File: config.mk
export PLATFORM = asap7
export DESIGN_NAME = seg_capture
export DESIGN_NICKNAME = d
export VERILOG_FILES = /design/src/rtl/seg_capture.sv
export SDC_FILE = /design/constraint.sdc
export NUM_CORES = 1
export LEC_CHECK = 0
export BUFFER_PORTS_ARGS = -buffer_cell BUFx4_ASAP7_75t_R
export CORE_UTILIZATION = 30
export CORNER = BC
export CTS_BUF_LIST = BUFx16f_ASAP7_75t_R
export DETAILED_ROUTE_END_ITERATION = 6
export MAX_ROUTING_LAYER = M5
export SYNTH_ARGS = -nofsm -noshare
export SYNTH_HDL_FRONTEND = slang
export SYNTH_SLANG_ARGS = --single-unit
File: constraint.sdc
# times in ps, capacitances in fF
create_clock -name clk -period 475 [get_ports clk]
set_clock_uncertainty 20 [all_clocks]
set_input_delay 47.5 -clock clk [delete_from_list [all_inputs] [get_ports clk]]
set_output_delay 47.5 -clock clk [all_outputs]
set_load 0.5 [all_outputs]
File: src/rtl/seg_capture.sv
// Capture side of the multiplexed 7-segment bus: samples the active-low digit
// enables and segments and decodes each stable digit back to its 5-bit symbol code.
module seg_capture #(
  parameter int STABLE  = 4,
  parameter int TIMEOUT = 1_000_000
) (
  input  logic        clk,
  input  logic        rst,
  input  logic [7:0]  an_n,
  input  logic [7:0]  seg_n,
  output logic [39:0] codes,
  output logic [7:0]  valid,
  output logic        upd,
  output logic [2:0]  upd_digit,
  output logic        err,
  output logic        frame,
  output logic        stale
);

  localparam int CW = $clog2(STABLE + 1);
  localparam int TW = $clog2(TIMEOUT);
  localparam logic [CW-1:0] CNT_MAX  = CW'(STABLE);
  localparam logic [CW-1:0] CNT_ACC  = CW'(STABLE - 1);
  localparam logic [TW-1:0] TMO_LAST = TW'(TIMEOUT - 1);

  logic [7:0]    r_s_an;
  logic [7:0]    r_s_seg;
  logic [CW-1:0] r_cnt;
  logic [TW-1:0] r_tmo;
  logic [4:0]    r_codes [8];
  logic [7:0]    r_valid;
  logic          r_upd;
  logic [2:0]    r_upd_digit;
  logic          r_err;
  logic          r_frame;
  logic          r_stale;

  logic          w_same;
  logic [CW-1:0] w_cnt_next;
  logic [7:0]    w_en;
  logic          w_one_hot;
  logic          w_accept;
  logic [2:0]    w_idx;
  logic [7:0]    w_bit;
  logic [7:0]    w_valid_acc;
  logic          w_bad;
  logic [4:0]    w_code;
  logic          w_timeout;

  // Returns {unknown, code}; 92 and 90 deliberately resolve to 5 and 9.
  function automatic logic [5:0] decode(input logic [7:0] seg);
    case (seg)
      8'hC0: decode = {1'b0, 5'd0};
      8'hF9: decode = {1'b0, 5'd1};
      8'hA4: decode = {1'b0, 5'd2};
      8'hB0: decode = {1'b0, 5'd3};
      8'h99: decode = {1'b0, 5'd4};
      8'h92: decode = {1'b0, 5'd5};
      8'h82: decode = {1'b0, 5'd6};
      8'hF8: decode = {1'b0, 5'd7};
      8'h80: decode = {1'b0, 5'd8};
      8'h90: decode = {1'b0, 5'd9};
      8'h88: decode = {1'b0, 5'd10};
      8'h83: decode = {1'b0, 5'd11};
      8'hC6: decode = {1'b0, 5'd12};
      8'hA1: decode = {1'b0, 5'd13};
      8'h86: decode = {1'b0, 5'd14};
      8'h8E: decode = {1'b0, 5'd15};
      8'hC7: decode = {1'b0, 5'd16};
      8'h87: decode = {1'b0, 5'd17};
      8'hAF: decode = {1'b0, 5'd19};
      8'h8B: decode = {1'b0, 5'd20};
      8'hAB: decode = {1'b0, 5'd21};
      8'h91: decode = {1'b0, 5'd23};
      8'h8C: decode = {1'b0, 5'd24};
      8'hE3: decode = {1'b0, 5'd25};
      8'hDC: decode = {1'b0, 5'd26};
      8'hA3: decode = {1'b0, 5'd27};
      8'h9D: decode = {1'b0, 5'd28};
      8'hFF: decode = {1'b0, 5'd31};
      default: decode = {1'b1, 5'd30};
    endcase
  endfunction

  // The run counter looks one sample ahead so the accept lands STABLE edges after the pins change.
  always_comb begin
    w_same = ({an_n, seg_n} == {r_s_an, r_s_seg});
    if (!w_same) begin
      w_cnt_next = '0;
    end else if (r_cnt == CNT_MAX) begin
      w_cnt_next = r_cnt;
    end else begin
      w_cnt_next = r_cnt + 1'b1;
    end
    w_en      = ~r_s_an;
    w_one_hot = (w_en != 8'd0) && ((w_en & (w_en - 8'd1)) == 8'd0);
    w_accept  = w_one_hot && (w_cnt_next == CNT_ACC);
    w_idx     = 3'd0;
    for (int i = 0; i < 8; i++) begin
      if (w_en[i]) begin
        w_idx = 3'(i);
      end
    end
    {w_bad, w_code} = decode(r_s_seg);
    w_bit       = 8'd1 << w_idx;
    w_valid_acc = r_valid | w_bit;
    w_timeout   = (r_tmo == TMO_LAST);
  end

  always_ff @(posedge clk) begin
    if (rst) begin
      r_s_an      <= 8'hFF;
      r_s_seg     <= 8'hFF;
      r_cnt       <= '0;
      r_tmo       <= '0;
      r_valid     <= 8'd0;
      r_upd       <= 1'b0;
      r_upd_digit <= 3'd0;
      r_err       <= 1'b0;
      r_frame     <= 1'b0;
      r_stale     <= 1'b0;
      for (int i = 0; i < 8; i++) begin
        r_codes[i] <= 5'd31;
      end
    end else begin
      r_s_an  <= an_n;
      r_s_seg <= seg_n;
      r_cnt   <= w_cnt_next;
      r_upd   <= w_accept;
      r_err   <= w_accept && w_bad;
      r_frame <= 1'b0;
      r_stale <= 1'b0;
      // An accept takes priority over a simultaneous timeout.
      if (w_accept) begin
        r_codes[w_idx] <= w_code;
        r_valid        <= w_valid_acc;
        r_upd_digit    <= w_idx;
        r_frame        <= (r_valid != 8'hFF) && (w_valid_acc == 8'hFF);
        r_tmo          <= '0;
      end else if (w_timeout) begin
        r_valid <= 8'd0;
        r_stale <= 1'b1;
        r_tmo   <= '0;
      end else begin
        r_tmo <= r_tmo + 1'b1;
      end
    end
  end

  generate
    for (genvar gi = 0; gi < 8; gi++) begin : g_codes
      assign codes[5*gi +: 5] = r_codes[gi];
    end
  endgenerate

  assign valid     = r_valid;
  assign upd       = r_upd;
  assign upd_digit = r_upd_digit;
  assign err       = r_err;
  assign frame     = r_frame;
  assign stale     = r_stale;

endmodule
Word level (Yosys, flattened, before mapping)
Memories as Yosys holds them, arrays and structs flattened.
Index checks and enable logic that the tools add are counted.
{"block": "totals", "regBits": 54, "latchBits": 0, "ramBits": 40, "romBits": 0, "in_bits": 18, "wordCells": 85, "memories": 1}
{"block": "classes", "add_sub_neg": 3, "n_mul": 0, "div": 0, "magnitude_cmp": 0, "eq_ne": 34, "n_shift": 1, "n_mux": 21, "bitwise": 4, "reduce_logical": 11}
{"memory": "r_codes", "depth": 8, "word_bits": 5, "read_ports": 8, "rd_clocked_by_memory_dff": 0, "wr": 8, "line_no": "30", "rtl": "logic [4:0] r_codes [8];"}
{"cell": "equality test 8 bit (second input constant)", "count": 29}
{"cell": "case mux 6 bit (28 select lines)", "count": 1}
{"cell": "two-way mux 3 bit", "count": 9}
{"cell": "adder 20 x 1 -> 20 bit (second input constant)", "count": 1}
{"cell": "equality test 20 bit (second input constant)", "count": 1}
{"cell": "equality test 16 bit", "count": 1}
{"cell": "two-way mux 8 bit", "count": 2}
{"cell": "AND 8 bit", "count": 1}
{"cell": "logical NOT 8 bit", "count": 1}
{"cell": "two-way mux 1 bit", "count": 8}
{"cell": "inequality test 8 bit (second input constant)", "count": 1}
{"cell": "NOT 8 bit", "count": 1}
{"cell": "OR 8 bit", "count": 1}
{"cell": "nonzero test 8 bit", "count": 1}
{"cell": "left shift 1 x 3 -> 8 bit (first input constant)", "count": 1}
{"cell": "subtractor 8 x 1 -> 8 bit (second input constant)", "count": 1}
{"cell": "two-way mux 5 bit", "count": 1}
{"cell": "OR reduction 5 bit", "count": 1}
{"cell": "logical AND 1 bit", "count": 4}
{"cell": "OR reduction 2 bit", "count": 2}
{"cell": "adder 3 x 1 -> 3 bit (second input constant)", "count": 1}
{"cell": "equality test 3 x 2 -> 1 bit (second input constant)", "count": 1}
{"cell": "equality test 3 bit (second input constant)", "count": 1}
{"cell": "OR reduction 3 bit", "count": 1}
{"cell": "2 further kinds", "count": 2}

Logic depth before layout (Yosys ltp)
Gate-level depths: netlist (run 1).
{"block": "logic_depth", "word_depth": 12, "ltp_mapped": 10, "ltp_nobuf": 7}

Worst setup path after synthesis (run 1)
Ideal clock, no wire load.
{"block": "synth_path", "path_kind": "register to register", "start": "register r_tmo[0]", "end": "register r_tmo[19]", "arrival_ps": 273.7, "required_ps": 440.1, "path_slack_ps": 166.4, "path_stages_with_launch": 8, "n_path_buf": 0, "synth_period_minus_slack_ps": 308.6, "cell_sequence": "DFFHQNx1 -> OR5x2 -> OR5x2 -> OR4x2 -> OR3x2 -> OR4x1 -> XOR2x2 -> AND2x4"}
{"block": "synth_between", "elab_chain_len": 2, "word_cells_on_any_way": 3, "classes_between": "1 x add/sub; 1 x eq/ne; 1 x reduce/logical"}
{"item": "start, declared", "line_no": "29", "rtl": "logic [TW-1:0] r_tmo;"}
{"item": "start signal, assigned", "line_no": "145", "rtl": "r_tmo <= r_tmo + 1'b1;"}
{"item": "branches (longest 2 deep; another with adder 20 x 1 -> 20 bit)"}
Parallel ways; which one is timed is not known.
A chain may end at the register's enable or synchronous reset.

==> qor.yml, run 1 <==
die:
  floorplan.initialDensity_pct: 30.5
  core-area_um2: 231
  floorplan.die.height_um: 17.3
  std_cell_rows: 56
  die_area_um2: 300
  num_io_pins: 73
  chipWidth_um: 17.3
drt:
  num_vias: 4911
  dr_wl_m4_um: 99
  drt_drc_violations_left: 0
  m3WireLength_um: 693
  firstDrtPassIters: 4
  wl_um: 1450
  detail_route.wirelength.m2_um: 613
  detail_route.wl_per_cell_um: 2.00
  drt_iter0_drc: 97
  drt-vias-per-instance: 6.76
  number_of_antenna_violating_nets_in_the_routed_design: 0
cells_and_area:
  antenna_cells: 0
  fin_nets: 628
  multiInputGateArea_um2: 37.6
  layout-drive-gt1-share_pct: 38.3
  seqCellArea_um2: 27.4
  final.fill_count: 1059
  areaGrowthSynthToFinish_pct: 17.0
sta:
  timing_worst_slew_pin_value_ps: 85.5
  finalHoldViolCount: 0
  post-route-worst-setup-slack_ps: 151
  fin_crit_ps: 324
  final_max_slew_viol_count: 0
  rsz0062_at_grt: "no"
  finalSetupViolations: 0
  fmax_mhz: 3090
  tns_ps: 0
  timing.slew.headroom_pct: 73.3
  final_min_period_over_clock_period_pct: 68.1
worst_hold_path:
  holdCritStartpoint: "seg_n[3]"
  hold-path-endpoint: "r_s_seg[3]"
  hold_path_cell_cnt: 2
  min_path_type: "in -> reg"
logic_synthesis:
  ys_async_sr_fraction_pct: 0
  synth_compound_gate_area_share_pct: 15.6
  synthFlopType: "DFFHQNx1"
  avgSynthCellArea_um2: 0.127
  synth_nets: 571
  yosysWarnings: 1
  synthesized_netlist_cell_count: 553
  post_synth_num_cell_types: 39
  post_synth_fa_ha_maj_area_fraction_pct: 0.186
  synth_xor_xnor_area_share_pct: 4.55
  post_synthesis_sequential_area_ratio_pct: 38.9
  combinational_family_with_the_most_area_after_synthesis: "simple AND/OR/NAND/NOR gates"
  synth-simple-area-share_pct: 33.0
  yosys_register_bits: 94
  synth_area_um2: 70.4
worst_setup_path:
  worst_r2r_startpoint: "r_s_an[5]"
  worst-path-max-fanout: 13
  reg2reg_to: "r_codes[1][4]"
  worst_setup_path_end_kind: "flip-flop"
  reg2reg_depth: 7
  cp.required_ps: 483
  crit_path_start_kind: "flip-flop"
  setup.worst_path.class: "reg -> reg"
  reg2reg_slack_ps: 151
  worst_ep_arrival_time_ps: 332
power:
  power.density_cell_area_nw_per_um2: 8170
  leakagePower_nw: 61.9
  totalPowerFinal_w: 0.000673
  ir_drop_mv: 2.88
grt:
  grt_overflow: 0
  grt_start_max_net_pins: 42
  grtUsageTotal_pct: 7.72
  vias_in_the_first_global_route: 4733
  grt_pass1_wl_um: 2310
status:
  status: "finished, final reports clean"
placed_design:
  place.gp.congestion: 0.600
  detailedPlace.worstSlack_ps: 149
  portBuffers: 72
  dp.final_hpwl_um: 1140
clock_tree:
  post_cts_resized: 0
  maximum_root_to_sink_buffer_count: 2
  cts.reportedPaths.clkPinSlew_ps: 11
  insertion_delay_ps: 39
  h-tree-depth: 3
  cts_hold_buf: 0
  cts.sinks: 94
  post-cts-setup-buffer-count: 0
  ctsRootBufferMaster: "BUFx16f"
  tritoncts.num_buffers: 9
  cts_tree: "done"
job:
  timing.max_cap.violations: 0
cell usage in the layout (no fill, tap or decap), drive strengths merged, types with 9 or more instances in the layout:
| cell | netlist | layout |
|---|---|---|
| OR4 | 11 | 11 |
| BUF | 27 | 82 |
| OA21 | 51 | 51 |
| XOR2 | 20 | 20 |
| NAND2 | 28 | 28 |
| DFFHQN | 94 | 94 |
| NAND3 | 19 | 19 |
| OR2 | 29 | 29 |
| AND2 | 27 | 27 |
| OR5 | 9 | 9 |
| INV | 77 | 83 |
| AND3 | 32 | 32 |
| OR3 | 34 | 34 |
| NOR2 | 18 | 18 |
| AND4 | 24 | 24 |
| AO21 | 15 | 15 |
how the worst max path moves through the flow:
stage	from	slack, ps	to
3_5_place_dp	r_s_an[5]	149	r_codes[1][3]
3_3_place_gp	r_s_an[5]	157	r_codes[1][4]
6_report	r_s_an[5]	151	r_codes[1][4]
2_1_floorplan	r_tmo[0]	166	r_tmo[19]
4_1_cts	r_s_an[5]	151	r_codes[1][0]
5_1_grt	r_s_an[5]	144	r_codes[1][4]
through the flow:
step | area [um^2] | instances | hold slack [ps] | utilization, %
finish | 82.4 | 726 | 9.60 | 35.7
global route | 82.4 | 726 | 7.45 | 35.7
global placement | 79.1 | 711 | 16.0 | 34.2
CTS | 82.4 | 726 | 7.33 | 35.7
floorplan | 70.4 | 553 | 14.5 | -
detailed placement | 79.1 | 711 | 15.9 | 34.2
cell type report:
class | count | share of cell area [%]
Clock buffer | 9 | 3.50
Clock inverter | 6 | 0.584
Sequential cell | 94 | 33.3
Timing Repair Buffer | 73 | 9.02
Inverter | 77 | 4.09
Multi-Input combinational cell | 355 | 45.6
Tap cell | 112 | 3.96
sequential cells by signal, summed over array words and instances (netlist names):
| register | flops |
|---|---|
| r_codes | 40 |
| valid | 8 |
| r_cnt | 3 |
| stale | 1 |
| r_s_seg | 8 |
| err | 1 |
| upd_digit | 3 |
| r_s_an | 8 |
| upd | 1 |
| r_tmo | 20 |
| frame | 1 |
cell families (layout without fill, tap and decap cells):
group                      Yosys count  count (layout)
buffers and inverters              104             165
adders and majority gates            1               1
xor gates and xnor gates            20              20
DFF                                 94              94
AOI/OAI and AO/OA                   99              99
and+or+nand+nor                    235             235
Yosys cell counts, types with 2 or more instances:
master,instances,share of area (%)
DFFHQNx1,94,39
INVx1,77,4.8
OA21x2,51,7.4
AND3x1,32,4.0
OR3x1,31,3.9
NAND2x1,28,3.5
AND2x2,26,3.2
OR2x2,25,3.1
AND4x1,24,3.5
BUFx2,20,2.1
XOR2x2,20,4.6
NAND3x1,19,4.3
NOR2x1,17,2.1
AO21x1,15,1.9
OR4x1,10,1.4
BUFx3,7,0.87
OR5x1,7,1.2
OA22x2,6,1.2
OAI21x1,6,0.99
AO22x1,4,0.75
AO32x1,4,0.66
OA211x2,4,0.66
OR2x4,4,0.66
AND5x1,3,0.50
AOI211x1,2,0.50
AOI21x1,2,0.33
OR3x4,2,0.37
OR5x2,2,0.37
per-layer routing:
metal  vias up  share of wire [%]  global-route usage [%]
M6           0                  0                       -
M1        1995                  -                       -
M5           0                3.0                    1.81
M7           -                  0                       -
M3         238                 48                    11.6
M2        2636                 42                    14.0
M4          42                6.8                    1.52
report_power, final:
part	internal (W)	switching [W]	leakage (nW)
logic	0.0000285	0.0000289	45.2
clock network	0.000179	0.000127	3.28
registers	0.000302	0.00000859	13.4
worst max-delay path: stages (launching register included):
cell	delay, ps
DFFHQNx1	62
AO222x2	43
OR3x1	24
OR2x2	18
OR5x1	48
OR4x1	54
NAND3x1	25
OA21x2	18
(Power assumes the default switching activity.)
==> run 2: changes to the inputs <==
--- a/config.mk
+++ b/config.mk
@@ -5,6 +5,7 @@
 export SDC_FILE = /design/constraint.sdc
 export NUM_CORES = 1
 export LEC_CHECK = 0
+export ABC_AREA = 1
 export BUFFER_PORTS_ARGS = -buffer_cell BUFx4_ASAP7_75t_R
 export CORE_UTILIZATION = 30
 export CORNER = BC
==> constraint.sdc (replaced) <==
# times in ps, capacitances in fF
create_clock -name clk -period 265 [get_ports clk]
set_clock_uncertainty 20 [all_clocks]
set_input_delay 26.5 -clock clk [delete_from_list [all_inputs] [get_ports clk]]
set_output_delay 26.5 -clock clk [all_outputs]
set_load 0.5 [all_outputs]
==> run 2 against run 1 <==
Against the previous run:
- the flow now finishes with violations (negative hold slack)
- cell count up 32%
- sequential share of layout area down 7.2 points
- synthesized cell count up 26%
- sequential cell count unchanged
- routed wire length up 10%
- synthesized area up 23%
- highest routed layer unchanged
==> qor.yml, run 2 <==
placed_design:
  dp.final_hpwl_um: 1300  # was 1140 um
  portBuffers: 72  # unchanged
  place.gp.congestion: 0.581  # was 0.600
logic_synthesis:
  synth_top_cell_area_share_pct: 31.7  # was 38.9%
  synth_top_area_cell: "DFFHQNx1"  # unchanged
  yosys_register_bits: 94  # unchanged
  synthesized_netlist_cell_count: 697  # was 553
  yosysWarnings: 1  # unchanged
  post_synthesis_sequential_area_ratio_pct: 31.7  # was 38.9%
  synth_commonest_cells: "NOR2x1, INVx1, DFFHQNx1, NAND2x1, AOI211x1"  # was DFFHQNx1, INVx1, OA21x2, AND3x1, OR3x1
  ys_async_sr_fraction_pct: 0  # unchanged
  avgSynthCellArea_um2: 0.124  # was 0.127 um^2
  synthFlopType: "DFFHQNx1"  # unchanged
  yosys.cell_count.top_type: "NOR2x1"  # was DFFHQNx1
  synth_nets: 715  # was 571
  synth.top_cells.by_area: "DFFHQNx1, NOR2x1, NAND2x1, AOI211x1, INVx1"  # was DFFHQNx1, OA21x2, INVx1, XOR2x2, NAND3x1
  synth_area_um2: 86.5  # was 70.4 um^2
  post_synth_num_cell_types: 36  # was 39
sta:
  final_min_period_over_clock_period_pct: 96.7  # was 68.1%
  fin_crit_ps: 256  # was 324 ps
  finalSetupViolations: 0  # unchanged
  timing.hold.ws_ps: -0.270  # was 9.60 ps
  timing.slew.headroom_pct: 73.6  # was 73.3%
  fmax_mhz: 3900  # was 3090 MHz
  tns_ps: 0  # unchanged
  final_max_slew_viol_count: 0  # unchanged
  rsz0062_at_grt: "no"  # unchanged
  finalHoldViolCount: 1  # was 0
  timing_worst_slew_pin_value_ps: 84.5  # was 85.5 ps
power:
  power.density_cell_area_nw_per_um2: 12600  # was 8170 nW/um^2
  leakagePower_nw: 71.4  # was 61.9 nW
  totalPowerFinal_w: 0.00133  # was 0.000673 W
  ir_drop_mv: 6.42  # was 2.88 mV
cells_and_area:
  layout_common_cells: "NOR2x1, INVx1, DFFHQNx1"  # was DFFHQNx1, INVx1, BUFx4
  largest_register_ff_count: 40  # unchanged
  top_register: "r_codes"  # unchanged
  largest_registers: "r_codes x40, r_tmo x20"  # unchanged
  layout-drive-gt1-share_pct: 35.3  # was 38.3%
  layout.cells.most_common: "NOR2x1"  # was DFFHQNx1
  areaGrowthSynthToFinish_pct: 21.9  # was 17.0%
  antenna_cells: 0  # unchanged
  fin_nets: 846  # was 628
die:
  die_area_um2: 360  # was 300 um^2
  num_io_pins: 73  # unchanged
  chipWidth_um: 19.0  # was 17.3 um
  core-area_um2: 283  # was 231 um^2
  floorplan.die.height_um: 19.0  # was 17.3 um
  floorplan.initialDensity_pct: 30.6  # was 30.5%
  std_cell_rows: 62  # was 56
worst_setup_path:
  reg2reg_to: "r_codes[0][4]"  # was r_codes[1][4]
  worst_ep_arrival_time_ps: 265  # was 332 ps
  cp.required_ps: 273  # was 483 ps
  reg2reg_slack_ps: 9  # was 151 ps
  reg2reg_depth: 10  # was 7
  worst_setup_path_endpoint: "r_codes[0][4]"  # was r_codes[1][4]
  worst_r2r_startpoint: "r_s_seg[5]"  # was r_s_an[5]
  worst_setup_path_end_kind: "flip-flop"  # unchanged
  worst-path-max-fanout: 7  # was 13
  setup.worst_path.class: "reg -> reg"  # unchanged
  crit_path_start_kind: "flip-flop"  # unchanged
  critPathLaunch: "r_s_seg[5]"  # was r_s_an[5]
drt:
  drt-vias-per-instance: 5.83  # was 6.76
  drt_iter0_drc: 91  # was 97
  drt_drc_violations_left: 0  # unchanged
  firstDrtPassIters: 4  # unchanged
  num_vias: 5572  # was 4911
  detail_route.wl_per_cell_um: 1.67  # was 2.00 um
  wl_um: 1600  # was 1450 um
  number_of_antenna_violating_nets_in_the_routed_design: 0  # unchanged
clock_tree:
  insertion_delay_ps: 42  # was 39 ps
  cts_tree: "done"  # unchanged
  h-tree-depth: 3  # unchanged
  maximum_root_to_sink_buffer_count: 2  # unchanged
  ctsRootBufferMaster: "BUFx16f"  # unchanged
  cts.reportedPaths.clkPinSlew_ps: 10  # was 11 ps
  tritoncts.num_buffers: 9  # unchanged
  cts.sinks: 94  # unchanged
grt:
  vias_in_the_first_global_route: 5316  # was 4733
  grt_overflow: 0  # unchanged
  grt_pass1_wl_um: 2580  # was 2310 um
  grtUsageTotal_pct: 7.24  # was 7.72%
  grt_start_max_net_pins: 40  # was 42
status:
  status: "finished with violations"  # was finished, final reports clean
  failing_checks: "negative hold slack"
worst_hold_path:
  min_path_type: "in -> reg"  # unchanged
job:
  timing.max_cap.violations: 0  # unchanged
==> run 2: cell count changes after synthesis, moves of 10 or more <==
| cell | change |
|---|---|
| AND3x1 | -23 |
| NAND2x1 | +52 |
| OAI21x1 | +13 |
| AOI211x1 | +33 |
| OR3x1 | -30 |
| NOR2x1 | +121 |
| NOR2x2 | +19 |
| INVx1 | +35 |
| OR2x2 | -11 |
| NAND2x2 | +12 |
| OA21x2 | -45 |
| BUFx2 | -10 |
| AND4x1 | -20 |
==> run 2: worst max-delay path: stages, from the launching register on <==
cell      delay (ps)
DFFHQNx2          55
NAND2x1           25
NOR2x2            23
NAND2x1           24
NAND3x1           16
INVx1             11
NAND2x1           11
NOR2x1            17
BUFx6f            19
NOR2x1            11
NOR2x1             8
==> run 2: how the worst min path moves through the flow <==
stage,startpoint,to,slack [ps],cells past startpoint
floorplan,an_n[5],r_s_an[5],10,2
CTS,seg_n[2],r_s_seg[2],0.1,4
global route,seg_n[2],r_s_seg[2],0.2,4
detailed placement,upd_digit[0],upd_digit[0],18,1
global placement,upd_digit[2],upd_digit[2],18,1
finish,seg_n[2],r_s_seg[2],-0.3,4
==> run 2: kinds of logic (layout without fill, tap and decap cells) <==
kind of cell | after synthesis | in the layout | synth area share [%]
AO/OA/AOI/OAI | 91 | 91 | 15.0
XOR/XNOR | 34 | 34 | 6.32
buffers and inverters | 144 | 278 | 9.10
flip-flops | 94 | 94 | 31.7
AND/OR/NAND/NOR | 334 | 334 | 37.9
==> run 2: area by class of cell <==
class                           instances  area, um^2
Clock buffer                           10        3.21
Clock inverter                          4       0.365
Fill cell                            1365         177
Inverter                              122        5.55
Multi-Input combinational cell        459        51.3
Sequential cell                        94        27.5
Tap cell                              124        3.62
Timing Repair Buffer                  142        13.9
==> run 2: where the power goes <==
group / switching (W) / leakage, nW / total, W / internal [W]
logic: 0.000110 / 54.2 / 0.000198 / 0.0000887
clock network: 0.000229 / 3.54 / 0.000580 / 0.000352
registers: 0.00000972 / 13.7 / 0.000553 / 0.000544
total: 0.000348 / 71.4 / 0.00133 / 0.000984
==> run 2: routing by layer <==
| metal | global-route usage (%) | vias to the layer above | wire length (um) |
|---|---|---|---|
| M7 | - | - | 0 |
| M6 | - | 0 | 0 |
| M5 | 1.21 | 0 | 32 |
| M4 | 1.73 | 39 | 89 |
| M3 | 10.7 | 176 | 749 |
| M2 | 13.4 | 2943 | 727 |
| M1 | - | 2414 | - |
==> run 2: through the flow <==
stage	cells	hold slack [ps]	utilization (%)	setup WS [ps]	area, um^2
floorplan	697	9.88	-	9.79	86.5
global placement	906	17.8	34.9	-5.76	98.8
detailed placement	906	18.1	34.9	-8.16	98.8
CTS	949	0.132	36.9	7.24	105
global route	955	0.217	37.3	0.0632	105
finish	955	-0.270	37.3	8.75	105
==> run 2: repair_timing <==
item,4_1_cts,5_1_grt
setup endpoints to repair,7,31
endpoints found under the hold margin,16,0
gates resized for setup,1,12
setup buffers,1,6
hold buffers,28,0
pin swaps,1,4
==> run 3: changes to the inputs <==
--- a/config.mk
+++ b/config.mk
@@ -6,8 +6,8 @@
 export NUM_CORES = 1
 export LEC_CHECK = 0
 export ABC_AREA = 1
-export BUFFER_PORTS_ARGS = -buffer_cell BUFx4_ASAP7_75t_R
-export CORE_UTILIZATION = 30
+export BUFFER_PORTS_ARGS = -buffer_cell BUFx2_ASAP7_75t_R
+export CORE_UTILIZATION = 36
 export CORNER = BC
 export CTS_BUF_LIST = BUFx16f_ASAP7_75t_R
 export DETAILED_ROUTE_END_ITERATION = 6
==> constraint.sdc (replaced) <==
# times in ps, capacitances in fF
create_clock -name clk -period 280 [get_ports clk]
set_clock_uncertainty 20 [all_clocks]
set_input_delay 28 -clock clk [delete_from_list [all_inputs] [get_ports clk]]
set_output_delay 28 -clock clk [all_outputs]
set_load 0.5 [all_outputs]
==> run 3 against run 2 <==
Against the previous run:
- the flow now finishes without violations
- critical path depth grew 4
- non-clock buffer count is 2 lower
- largest cell class unchanged
- sequential cell count unchanged
- register-to-register slack better by 6 ps
- first-iteration DRC count is 25% lower
- critical path type unchanged
- combinational power is 9% lower
- clock-buffer cell count is the same
- sequential power decreased by 5.4%
- worst hold slack better by 2.7 ps
- maximum frequency decreased by 3.2%
- design area fell by 3.1%
- cell count fell by 1.0%
==> qor.yml, run 3 (synthesis gave the netlist of run 2 again) <==
drt:
  num_vias: 5590  # was 5572
  firstDrtPassIters: 3  # was 4
  drt-vias-per-instance: 5.92  # was 5.83
  wl_um: 1570  # was 1600 um
  drt_iter0_drc: 68  # was 91
  detail_route.wl_per_cell_um: 1.66  # was 1.67 um
  number_of_antenna_violating_nets_in_the_routed_design: 0  # unchanged
  drt_drc_violations_left: 0  # unchanged
placed_design:
  dp.final_hpwl_um: 1240  # was 1300 um
  placed_cells: 887  # was 906
  place.gp.congestion: 0.604  # was 0.581
  detailedPlace.worstSlack_ps: 5.65  # was -8.16 ps
  portBuffers: 72  # unchanged
sta:
  timing.slew.headroom_pct: 73.4  # was 73.6%
  final_min_period_over_clock_period_pct: 94.6  # was 96.7%
  fin_crit_ps: 265  # was 256 ps
  timing_worst_slew_pin_value_ps: 85.2  # was 84.5 ps
  finalSetupViolations: 0  # unchanged
  tns_ps: 0  # unchanged
  post-route-worst-setup-slack_ps: 15.2  # was 8.75 ps
  final_max_slew_viol_count: 0  # unchanged
  finalHoldViolCount: 0  # was 1
  fmax_mhz: 3780  # was 3900 MHz
  rsz0062_at_grt: "no"  # unchanged
cells_and_area:
  areaGrowthSynthToFinish_pct: 18.2  # was 21.9%
  layout.cells.most_common: "NOR2x1"  # unchanged
  layout-drive-gt1-share_pct: 33.9  # was 35.3%
  top_register: "r_codes"  # unchanged
  layout_common_cells: "NOR2x1, INVx1, BUFx2"  # was NOR2x1, INVx1, DFFHQNx1
  antenna_cells: 0  # unchanged
  fin_nets: 844  # was 846
  post_route_core_utilization_pct: 43.0  # was 37.3%
  largest_register_ff_count: 40  # unchanged
  final.fill_count: 1220  # was 1365
  largest_registers: "r_codes x40, r_tmo x20"  # unchanged
  final-instance-count-excl-fill: 945  # was 955
die:
  core-area_um2: 238  # was 283 um^2
  chipWidth_um: 17.5  # was 19.0 um
  floorplan.die.height_um: 17.5  # was 19.0 um
  floorplan.initialDensity_pct: 36.4  # was 30.6%
  num_io_pins: 73  # unchanged
  die_area_um2: 306  # was 360 um^2
  std_cell_rows: 57  # was 62
power:
  leakagePower_nw: 65.1  # was 71.4 nW
  totalPowerFinal_w: 0.00126  # was 0.00133 W
  ir_drop_mv: 5.16  # was 6.42 mV
  power.density_cell_area_nw_per_um2: 12300  # was 12600 nW/um^2
worst_setup_path:
  crit_path_start_kind: "flip-flop"  # unchanged
  crit_chain: "BUFx6f -> AND2x4 -> NAND2x2 -> INVx2 -> OAI21x1 -> OAI21x1 -> INVx2 -> NAND2x1 -> INVx2 -> NAND2x2 -> OAI21x1 -> BUFx3 -> NOR2x1 -> NOR2x1"  # was NAND2x1 -> NOR2x2 -> NAND2x1 -> NAND3x1 -> INVx1 -> NAND2x1 -> NOR2x1 -> BUFx6f -> NOR2x1 -> NOR2x1
  cp.required_ps: 289  # was 273 ps
  reg2reg_slack_ps: 15  # was 9 ps
  cpPeakStageDelay_ps: 49  # was 55 ps
  worst_setup_path_end_kind: "flip-flop"  # unchanged
  critical_path_buf_inv_count: 5  # was 2
  worst_path_max_delay_cell: "DFFHQNx1"  # was DFFHQNx2
  setup.worst_path.class: "reg -> reg"  # unchanged
  worst-path-max-fanout: 8  # was 7
  critPathTopFamily: "buffers and inverters"  # was simple AND/OR/NAND/NOR gates
  worst_ep_arrival_time_ps: 273  # was 265 ps
grt:
  grtUsageTotal_pct: 8.32  # was 7.24%
  grt_overflow: 0  # unchanged
  grt_start_max_net_pins: 38  # was 40
  vias_in_the_first_global_route: 5315  # was 5316
  grt_pass1_wl_um: 2530  # was 2580 um
status:
  status: "finished, final reports clean"  # was finished with violations
clock_tree:
  cts.reportedPaths.clkPinSlew_ps: 11  # was 10 ps
  maximum_root_to_sink_buffer_count: 2  # unchanged
  cts_tree: "done"  # unchanged
  insertion_delay_ps: 39  # was 42 ps
  cts.sinks: 94  # unchanged
  tritoncts.num_buffers: 9  # unchanged
  ctsRootBufferMaster: "BUFx16f"  # unchanged
  h-tree-depth: 3  # unchanged
worst_hold_path:
  min_path_type: "in -> reg"  # unchanged
job:
  timing.max_cap.violations: 0  # unchanged
[run 3: layer usage]
| metal | wire length [um] | vias up | track usage [%] |
|---|---|---|---|
| M1 | - | 2412 | - |
| M2 | 726 | 2960 | 15.9 |
| M3 | 727 | 176 | 12.1 |
| M4 | 82 | 42 | 1.73 |
| M5 | 32 | 0 | 1.51 |
| M6 | 0 | 0 | - |
| M7 | 0 | - | - |
[run 3: power by group]
group	total (W)	leakage (nW)	switching (W)	internal [W]
logic	0.000181	48.0	0.000103	0.0000777
clock network	0.000555	3.56	0.000222	0.000334
registers	0.000523	13.5	0.0000100	0.000513
total	0.00126	65.1	0.000334	0.000925
[run 3: through the flow]
step / hold slack [ps] / cell area (um^2)
after floorplan: 11.4 / 86.5
after global placement: 14.2 / 95.2
after detailed placement: 14.4 / 95.2
after CTS: 0.516 / 101
after global routing: 1.36 / 102
final: 2.38 / 102
[run 3: tightest hold or removal path, stage by stage]
cell     delay (ps)
BUFx2            10
BUFx2            15
INVx1            10
NAND2x1           7
[run 3: repair_timing]
action                     4_1_cts  5_1_grt
setup buffers                    0       10
hold buffers                    32        0
hold endpoints to repair        17        0
gates resized for setup          0        1
setup endpoints to repair        0       15
[run 3: path summary, 6_finish.rpt]
kind,start,end,cells past startpoint
setup reg to reg,r_s_seg[2],r_codes[2][2],14
setup / recovery,r_s_seg[2],r_codes[2][2],14
hold reg to reg,upd_digit[1],upd_digit[1],1
hold / removal,an_n[5],r_s_an[5],4
[run 3: area by class of cell]
cell class / instances / area [um^2] / share of cell area (%)
Multi-Input combinational cell: 459 / 51.2 / 50.1
Sequential cell: 94 / 27.4 / 26.8
Timing Repair Buffer: 140 / 11.1 / 10.8
Inverter: 122 / 5.54 / 5.42
Tap cell: 114 / 3.32 / 3.25
Clock buffer: 10 / 3.21 / 3.14
Clock inverter: 6 / 0.437 / 0.428
